`src/rtl/dmem_arbiter.sv`:
```
// Round-robin arbiter and sequencer in front of the 8x32 synchronous data memory.
// Serialises single-word accesses from the MEM stage (port 0) and the debug/loader port (port 1).
module dmem_arbiter #(
    parameter int ADDR_W = 3,
    parameter int DATA_W = 32
) (
    input  logic              clk,
    input  logic              rst,

    input  logic              req0,
    input  logic              we0,
    input  logic [ADDR_W-1:0] adr0,
    input  logic [DATA_W-1:0] wdata0,
    output logic              gnt0,
    output logic              rvalid0,

    input  logic              req1,
    input  logic              we1,
    input  logic [ADDR_W-1:0] adr1,
    input  logic [DATA_W-1:0] wdata1,
    output logic              gnt1,
    output logic              rvalid1,

    output logic [DATA_W-1:0] rdata,

    output logic [ADDR_W-1:0] mem_adr,
    output logic [DATA_W-1:0] mem_wdata,
    output logic              mem_we,
    output logic              mem_re,
    input  logic [DATA_W-1:0] mem_rdata
);

    typedef enum logic [1:0] {
        IDLE  = 2'd0,
        ISSUE = 2'd1,
        RESP  = 2'd2
    } state_t;

    state_t            state;
    state_t            stateNext;
    logic              rrLast;
    logic              rrLastNext;
    logic              owner;
    logic              ownerNext;
    logic [ADDR_W-1:0] adrQ;
    logic [ADDR_W-1:0] adrNext;
    logic [DATA_W-1:0] wdataQ;
    logic [DATA_W-1:0] wdataNext;
    logic              weQ;
    logic              weNext;
    logic              reQ;
    logic              reNext;

    logic              anyReq;
    logic              winner;
    logic              winWe;
    logic [ADDR_W-1:0] winAdr;
    logic [DATA_W-1:0] winWdata;

    // A tie goes to the port that was not served last.
    assign anyReq   = req0 | req1;
    assign winner   = (req0 & req1) ? ~rrLast : req1;
    assign winWe    = winner ? we1    : we0;
    assign winAdr   = winner ? adr1   : adr0;
    assign winWdata = winner ? wdata1 : wdata0;

    always_ff @(posedge clk or posedge rst) begin
        if (rst) begin
            state  <= IDLE;
            rrLast <= 1'b1;
            owner  <= 1'b0;
            adrQ   <= '0;
            wdataQ <= '0;
            weQ    <= 1'b0;
            reQ    <= 1'b0;
        end else begin
            state  <= stateNext;
            rrLast <= rrLastNext;
            owner  <= ownerNext;
            adrQ   <= adrNext;
            wdataQ <= wdataNext;
            weQ    <= weNext;
            reQ    <= reNext;
        end
    end

    always_comb begin
        stateNext  = state;
        rrLastNext = rrLast;
        ownerNext  = owner;
        adrNext    = adrQ;
        wdataNext  = wdataQ;
        weNext     = 1'b0;
        reNext     = 1'b0;
        unique case (state)
            IDLE: begin
                if (anyReq) begin
                    stateNext  = ISSUE;
                    rrLastNext = winner;
                    ownerNext  = winner;
                    adrNext    = winAdr;
                    wdataNext  = winWdata;
                    weNext     = winWe;
                    reNext     = ~winWe;
                end
            end
            ISSUE: begin
                stateNext = reQ ? RESP : IDLE;
            end
            RESP: begin
                stateNext = IDLE;
            end
            default: begin
                stateNext = IDLE;
            end
        endcase
    end

    // Strobes come straight from flops so the memory never sees a glitch.
    assign mem_adr   = adrQ;
    assign mem_wdata = wdataQ;
    assign mem_we    = weQ;
    assign mem_re    = reQ;

    assign gnt0    = (state == ISSUE) & ~owner;
    assign gnt1    = (state == ISSUE) &  owner;
    assign rvalid0 = (state == RESP)  & ~owner;
    assign rvalid1 = (state == RESP)  &  owner;
    assign rdata   = (state == RESP) ? mem_rdata : '0;

endmodule

```
`config.mk`:
```
export PLATFORM = ihp-sg13g2
export DESIGN_NAME = dmem_arbiter
export DESIGN_NICKNAME = d
export VERILOG_FILES = /design/src/rtl/dmem_arbiter.sv
export SDC_FILE = /design/constraint.sdc
export NUM_CORES = 1
export LEC_CHECK = 0
export BUFFER_PORTS_ARGS = -buffer_cell sg13g2_buf_2
export CAP_MARGIN = 10
export CORE_AREA = 22 22 119 131
export CTS_BUF_LIST = sg13g2_buf_2 sg13g2_buf_4 sg13g2_buf_8
export DETAILED_ROUTE_END_ITERATION = 10
export DIE_AREA = 0 0 141 153
export PLACE_DENSITY_LB_ADDON = 0.12
export SLEW_MARGIN = 20
export SYNTH_ARGS = -nofsm -noshare
export SYNTH_HDL_FRONTEND = slang
export SYNTH_SLANG_ARGS = --single-unit
```
`constraint.sdc`:
```
create_clock -name clk -period 1.6 [get_ports clk]
set_input_delay 0.4 -clock clk [delete_from_list [all_inputs] [get_ports clk]]
set_output_delay 0.4 -clock clk [all_outputs]
set_load 0.05 [all_outputs]
```
`ihp-sg13g2_excerpts/config.mk`:
```
# From ihp-sg13g2/config.mk (excerpt)
# The design's config.mk overrides what is set with ?=.
export DONT_USE_CELLS += \
sg13g2_lgcp_1 \
sg13g2_sighold \
sg13g2_slgcp_1 \
sg13g2_dfrbp_2
export IO_PLACER_V ?= Metal2
export IO_PLACER_H ?= Metal3
export MIN_ROUTING_LAYER    ?= Metal2
export MAX_ROUTING_LAYER    ?= Metal5
```
`ihp-sg13g2_excerpts/tech.lef`:
```
# From ihp-sg13g2/lef/sg13g2_tech.lef (excerpt)
LAYER Metal2
  TYPE ROUTING ;
  DIRECTION VERTICAL ;
  PITCH 0.48 ;
  WIDTH 0.20 ;
END Metal2
LAYER Metal3
  TYPE ROUTING ;
  DIRECTION HORIZONTAL ;
  PITCH 0.42 ;
  WIDTH 0.20 ;
END Metal3
LAYER Metal4
  TYPE ROUTING ;
  DIRECTION VERTICAL ;
  PITCH 0.48 ;
  WIDTH 0.20 ;
END Metal4
LAYER Metal5
  TYPE ROUTING ;
  DIRECTION HORIZONTAL ;
  PITCH 0.42 ;
  WIDTH 0.20 ;
END Metal5
# From ihp-sg13g2/lef/sg13g2_stdcell.lef (excerpt)
SITE CoreSite
  CLASS CORE ;
  SIZE 0.48 BY 3.78 ;
END CoreSite
```
`ihp-sg13g2_excerpts/setRC.tcl`:
```
# From ihp-sg13g2/setRC.tcl (excerpt)
# kohm/um and pF/um, for estimates until the routed wires are extracted.
set_layer_rc -layer Metal2 -resistance 2.53519E-03 -capacitance 1.69121E-04
set_layer_rc -layer Metal3 -resistance 1.54329E-03 -capacitance 1.82832E-04
set_layer_rc -layer Metal4 -resistance 6.31424E-04 -capacitance 1.66454E-04
set_layer_rc -layer Metal5 -resistance 6.84051E-04 -capacitance 8.57431E-05
set_wire_rc -signal -resistance 2.07259E-03 -capacitance 1.73072E-04
set_wire_rc -clock -resistance 2.48603E-03 -capacitance 1.44812E-04
```
`ihp-sg13g2_excerpts/cells.lib`:
```
/* An excerpt, not the whole library; the values are those that the flow read. It holds, for a
   selection of cell families, the type with the most instances after synthesis. It also covers part
   of the worst setup path after synthesis. Delay tables are given for some arcs of that path, cut
   to the rows and columns near its slews and loads. Further tables are examples, with their first
   few index points only. Everything else is left out. */
/* ihp-sg13g2/lib/sg13g2_stdcell_typ_1p20V_25C.lib */
library (sg13g2_stdcell_typ_1p20V_25C) {
  delay_model : table_lookup;
  capacitive_load_unit (1,pf);
  leakage_power_unit : "1pW";
  time_unit : "1ns";
  voltage_unit : "1V";
  input_threshold_pct_fall : 50;
  input_threshold_pct_rise : 50;
  nom_temperature : 25;
  nom_voltage : 1.2;
  output_threshold_pct_fall : 50;
  output_threshold_pct_rise : 50;
  slew_lower_threshold_pct_fall : 20;
  slew_lower_threshold_pct_rise : 20;
  slew_upper_threshold_pct_fall : 80;
  slew_upper_threshold_pct_rise : 80;
  operating_conditions (sg13g2_stdcell_typ_1p20V_25C) {
    process : 1;
    temperature : 25;
    voltage : 1.2;
  }
  lu_table_template (TIMING_DELAY_7x7ds1) {
    variable_1 : input_net_transition;
    variable_2 : total_output_net_capacitance;
  }
  power_lut_template (passive_POWER_7x1ds1) {
    variable_1 : input_transition_time;
  }
  cell (sg13g2_buf_2) {
    area : 9.072;
    pin (X) {
      direction : "output";
      function : "A";
      timing () {
        related_pin : "A";
        timing_sense : positive_unate;
        timing_type : combinational;
        cell_rise (TIMING_DELAY_7x7ds1) {
          index_1 ("0.0186, 0.0966");
          index_2 ("0.001, 0.0468, 0.078");
          values ( \
            "0.0560683, 0.126202, 0.169967", \
            "0.0935084, 0.164723, 0.20844" \
          );
        }
      }
    }
    pin (A) {
      direction : "input";
      capacitance : 0.00261926;
    }
  }
  cell (sg13g2_dfrbpq_1) {
    area : 48.9888;
    cell_leakage_power : 510.516;
    pin (Q) {
      direction : "output";
      function : "IQ";
      timing () {
        related_pin : "CLK";
        timing_sense : non_unate;
        timing_type : rising_edge;
        cell_rise (TIMING_DELAY_7x7ds1) {
          index_1 ("0.0186, 0.0966, 0.174");
          index_2 ("0.001, 0.0234");
          values ( \
            "0.156312, 0.221556", \
            "0.193883, 0.259702", \
            "0.219552, 0.28525" \
          );
        }
      }
    }
    pin (CLK) {
      direction : "input";
      capacitance : 0.00276968;
      internal_power () {
        rise_power (passive_POWER_7x1ds1) {
          index_1 ("0.0186, 0.0966, 0.174");
          values ( \
            "0.0110468, 0.0106605, 0.0106869" \
          );
        }
      }
    }
    pin (D) {
      direction : "input";
      capacitance : 0.00141962;
    }
    pin (RESET_B) {
      direction : "input";
      capacitance : 0.00508666;
    }
    ff (IQ,IQN) {
      clear : "RESET_B'";
      clocked_on : "CLK";
      next_state : "D";
    }
  }
  cell (sg13g2_nand4_1) {
    area : 10.8864;
    cell_leakage_power : 91.5718;
    pin (Y) {
      direction : "output";
      function : "!(A*B*C*D)";
    }
    pin (A) {
      direction : "input";
      capacitance : 0.00287103;
    }
    pin (B) {
      direction : "input";
      capacitance : 0.00301034;
    }
    pin (C) {
      direction : "input";
      capacitance : 0.00302907;
    }
    pin (D) {
      direction : "input";
      capacitance : 0.00299934;
    }
  }
  cell (sg13g2_nor2b_1) {
    area : 9.072;
    pin (Y) {
      direction : "output";
      function : "!(A+!B_N)";
      timing () {
        related_pin : "B_N";
        timing_sense : positive_unate;
        timing_type : combinational;
        cell_rise (TIMING_DELAY_7x7ds1) {
          index_1 ("0.0186, 0.0966, 0.174");
          index_2 ("0.001, 0.0234, 0.039, 0.0648, 0.108");
          values ( \
            "0.0718906, 0.203199, 0.292994, 0.441362, 0.689935", \
            "0.105429, 0.236985, 0.327056, 0.475574, 0.724119", \
            "0.126989, 0.258726, 0.348764, 0.49739, 0.746092" \
          );
        }
      }
    }
    pin (A) {
      direction : "input";
      capacitance : 0.00292348;
    }
    pin (B_N) {
      direction : "input";
      capacitance : 0.00226593;
    }
  }
  cell (sg13g2_o21ai_1) {
    area : 9.072;
    cell_leakage_power : 126.64;
    pin (Y) {
      direction : "output";
      function : "!((A1+A2)*B1)";
    }
    pin (A1) {
      direction : "input";
      capacitance : 0.00337155;
    }
    pin (A2) {
      direction : "input";
      capacitance : 0.0033406;
    }
    pin (B1) {
      direction : "input";
      capacitance : 0.00320963;
    }
  }
}
```
# The excerpt's cells in the synthesized netlist
[synth_cells_by_type]
columns = ["cell_type", "n", "total_area_um2"]
rows = [
  ["nand4_1", 70, 762.0],
  ["dfrbpq_1", 41, 2008.5],
  ["o21ai_1", 37, 335.7],
  ["buf_2", 11, 99.8],
  ["nor2b_1", 5, 45.4],
  ["other types (15)", 111, 1346.3],
  ["all cells", 275, 4597.7],
]

# Cell delays on the worst setup path before layout
# No wires, ideal clock.
[synth_launch]
path_type = "reg-to-output"
launch_clock_arrival_ns = 0.0000
[synth_path_arcs]
columns = ["cell_type", "arc", "edge_in_out", "input_transition_ns", "fanout", "output_load_pF", "arc_delay_ns"]
rows = [
  ["dfrbpq_1", "CLK to Q", "rise to rise", 0.0000, 4, 0.0106, 0.1754],
  ["nor2b_1", "B_N to Y", "rise to rise", 0.0541, 1, 0.0027, 0.0969],
  ["buf_2", "A to X", "rise to rise", 0.0457, 7, 0.0180, 0.0953],
  ["nor2b_1", "B_N to Y", "rise to rise", 0.0490, 1, 0.0500, 0.3695],
]
[synth_capture]
t_arrival_ns = 0.7372
required_time_ns = 1.2000
slack_ns = 0.4628

==> impl_metrics.csv <==
group,metric,value,unit
outcome,status,"finished, final reports clean",
timing,fin_crit_sh,92.9,%
critical_path,startpoint_type,"flop",
critical_path,max_stage_delay,200,ps
layout,nNetsFinal,597,
cts,clkSinkCount,41,
layout,fin_util,60.6,%
global_route,grt-ovfl-total,0,
synthesis,synth_cell_type_count,20,
timing,max_slew_margin,90.5,%
placed_design,hpwl,12000,um
layout,diodes,0,
die,initial_core_util,45.0,%
placed_design,gp_congestion,0.610,
cts,clk_pin_slew_worst_paths,40,ps
critical_path,critPathArrivalTime,1090,ps
die,rows,28,
min_path,hp-class,"flop to flop",
cts,cts_tree,"done",
cts,clk_latency,220,ps
critical_path,cp_slowest_cell,"dfrbpq_1",
detailed_routing,drt_iter0_markers,127,
synthesis,synthCells,275,
timing,finalSetupViolations,0,
die,ios,181,
pwr,powerDensity,792,nW/um^2
critical_path,worstPathCellList,"nor2b_2 -> buf_2 -> buf_1 -> and2_1 -> buf_2",
die,dieHeight,153,um
layout,drive_above_1_share,41.1,%
layout,final_common_cell,"buf_2",
die,core-area,10200,um^2
die,die_x,141,um
cts,cts_root_buffer,"buf_4",
global_route,grt_usage,8.60,%
layout,areaGrowthSynthToFinish,34.6,%
run,max-cap-violations,0,
cts,cts_buffers,9,
placed_design,post-place-cells,478,
die,tap_cells,0,
layout,layout.cells.non_filler,494,
pwr,ir_worst_vdd,8570,uV
die,die_area,21600,um^2
timing,fmax,673,MHz
detailed_routing,viasPerCell,5.72,
timing,timing.final.hold_violations,0,
timing,rsz0062_at_grt,"no",
detailed_routing,wl,14000,um
synthesis,ys_warn_count,1,
critical_path,crit_top_cell,"buf_2",
global_route,grt_start_max_net_pins,9,
timing,fin_setup_tns,0,ps
global_route,grt_antenna_before_repair,0,
cts,cts_hold_buf,0,
detailed_routing,wl_per_cell,28.3,um
synthesis,syn-num-nets,383,
timing,fin_skew,6.56,ps
critical_path,crit_fanout,7,
placed_design,io_buffer_count,180,
timing,slew_viol_final,0,
detailed_routing,dr.pass1.iters,4,
critical_path,critPathBufInv,3,
critical_path,crit_required,1200,ps
global_route,grt_pass1_vias,2898,
detailed_routing,vias,2824,
synthesis,synth-seq-cells,41,
cts,ctsLongestPathBuffers,2,
synthesis,syn_area,4600,um^2
synthesis,yosysSeqAreaShare,43.7,%
timing,fin_hold_ws,277,ps
detailed_routing,drc_errors,0,
critical_path,critPathKind,"flop to output port",
critical_path,cp_top_family,"buffers and inverters",
cts,h-tree-depth,3,
timing,tightestPinTransition,238,ps
critical_path,endpoint_kind,"output port",
timing,period_minus_slack,1490,ps
synthesis,synth.avg_cell_area,16.7,um^2
pwr,total_leakage_power,285,nW
layout,final_cell_mix,"buf_2, nand4_1, buf_1, dfrbpq_1",
global_route,grt_pass1_wl,20500,um
critical_path,r2r_slack,490,ps
detailed_routing,antenna_left,0,
timing,drv_fanout,0,
[routing by layer]
layer,wire length [um],track usage (%),vias up,part of all wire (%)
Metal4,186,0,0,1.3
Metal1,-,-,1487,-
Metal2,7080,20.8,1289,51
Metal3,6740,14.3,48,48
Metal5,0,0,-,0
[through the flow]
step / setup slack (ps) / area [um^2] / total power [mW]
floorplan: 278 / 4600 / 4.02
global placement: 316 / 6020 / 4.46
detailed placement: 261 / 6020 / 4.48
CTS: 13.3 / 6190 / 4.94
global route: 30.6 / 6190 / 5.15
finish: 113 / 6190 / 4.91
[registers in the layout (all words and copies together) (netlist names)]
signal / count
mem_adr: 3
mem_re: 1
mem_wdata: 32
mem_we: 1
owner: 1
rrLast: 1
state: 2
[layout make-up]
class                   instances  area [um^2]
multi-input cells             194         1900
fillers                       584         4020
flip-flops and latches         41         2010
clock inverters                 7         38.1
repair buffers                239         2090
inverters                       4         21.8
clock buffers                   9          131
[synth_stat cells, drive strengths merged]
| library cell | count | area [um^2] |
|---|---|---|
| inv | 4 | 21.8 |
| nor2 | 2 | 14.5 |
| nor3 | 1 | 9.07 |
| nand4 | 70 | 762 |
| or2 | 1 | 9.07 |
| buf | 36 | 673 |
| a21o | 1 | 12.7 |
| o21ai | 37 | 336 |
| nor2b | 5 | 45.4 |
| dfrbpq | 41 | 2010 |
| a21oi | 1 | 9.07 |
| nand3 | 37 | 336 |
| nand2 | 1 | 7.26 |
| and3 | 1 | 12.7 |
| and2 | 35 | 318 |
| nand2b | 2 | 23.6 |
[worst register-to-register path, stage delays in order, from the launching register on]
cell and delay [ps]:
dfrbpq_1 200, nor2_1 120, buf_2 150, buf_1 150, buf_1 170, nand4_1 140, nand3_1 70
[report_power, final]
part / total (mW) / internal, mW / switching (mW)
logic: 2.23 / 0.671 / 1.56
clock network: 0.456 / 0.220 / 0.236
registers: 2.22 / 2.05 / 0.166
[cells by family (layout without fill, tap and decap cells)]
| family | Yosys count | after routing | share of synthesized area (%) |
|---|---|---|---|
| AO/OA/AOI/OAI | 39 | 39 | 7.77 |
| flip-flops | 41 | 41 | 43.7 |
| AND/OR/NAND/NOR | 155 | 155 | 33.4 |
| buffers and inverters | 40 | 259 | 15.1 |
[path summary, 6_finish.rpt]
path / cells after the start / endpoint / startpoint
min reg2reg: 1 / state[1] / mem_re
max in group asynchronous: 3 / mem_wdata[17] / rst
max reg2reg: 6 / mem_wdata[8] / state[0]
min: 1 / state[1] / mem_re
min in group asynchronous: 2 / mem_wdata[1] / rst
max: 5 / rdata[3] / state[1]
[what timing repair did]
action,in CTS,in global routing
gates resized for setup,0,2
endpoints found under the setup margin,0,13
setup buffers,0,0
Note: power is estimated with default switching activity, not from simulation.
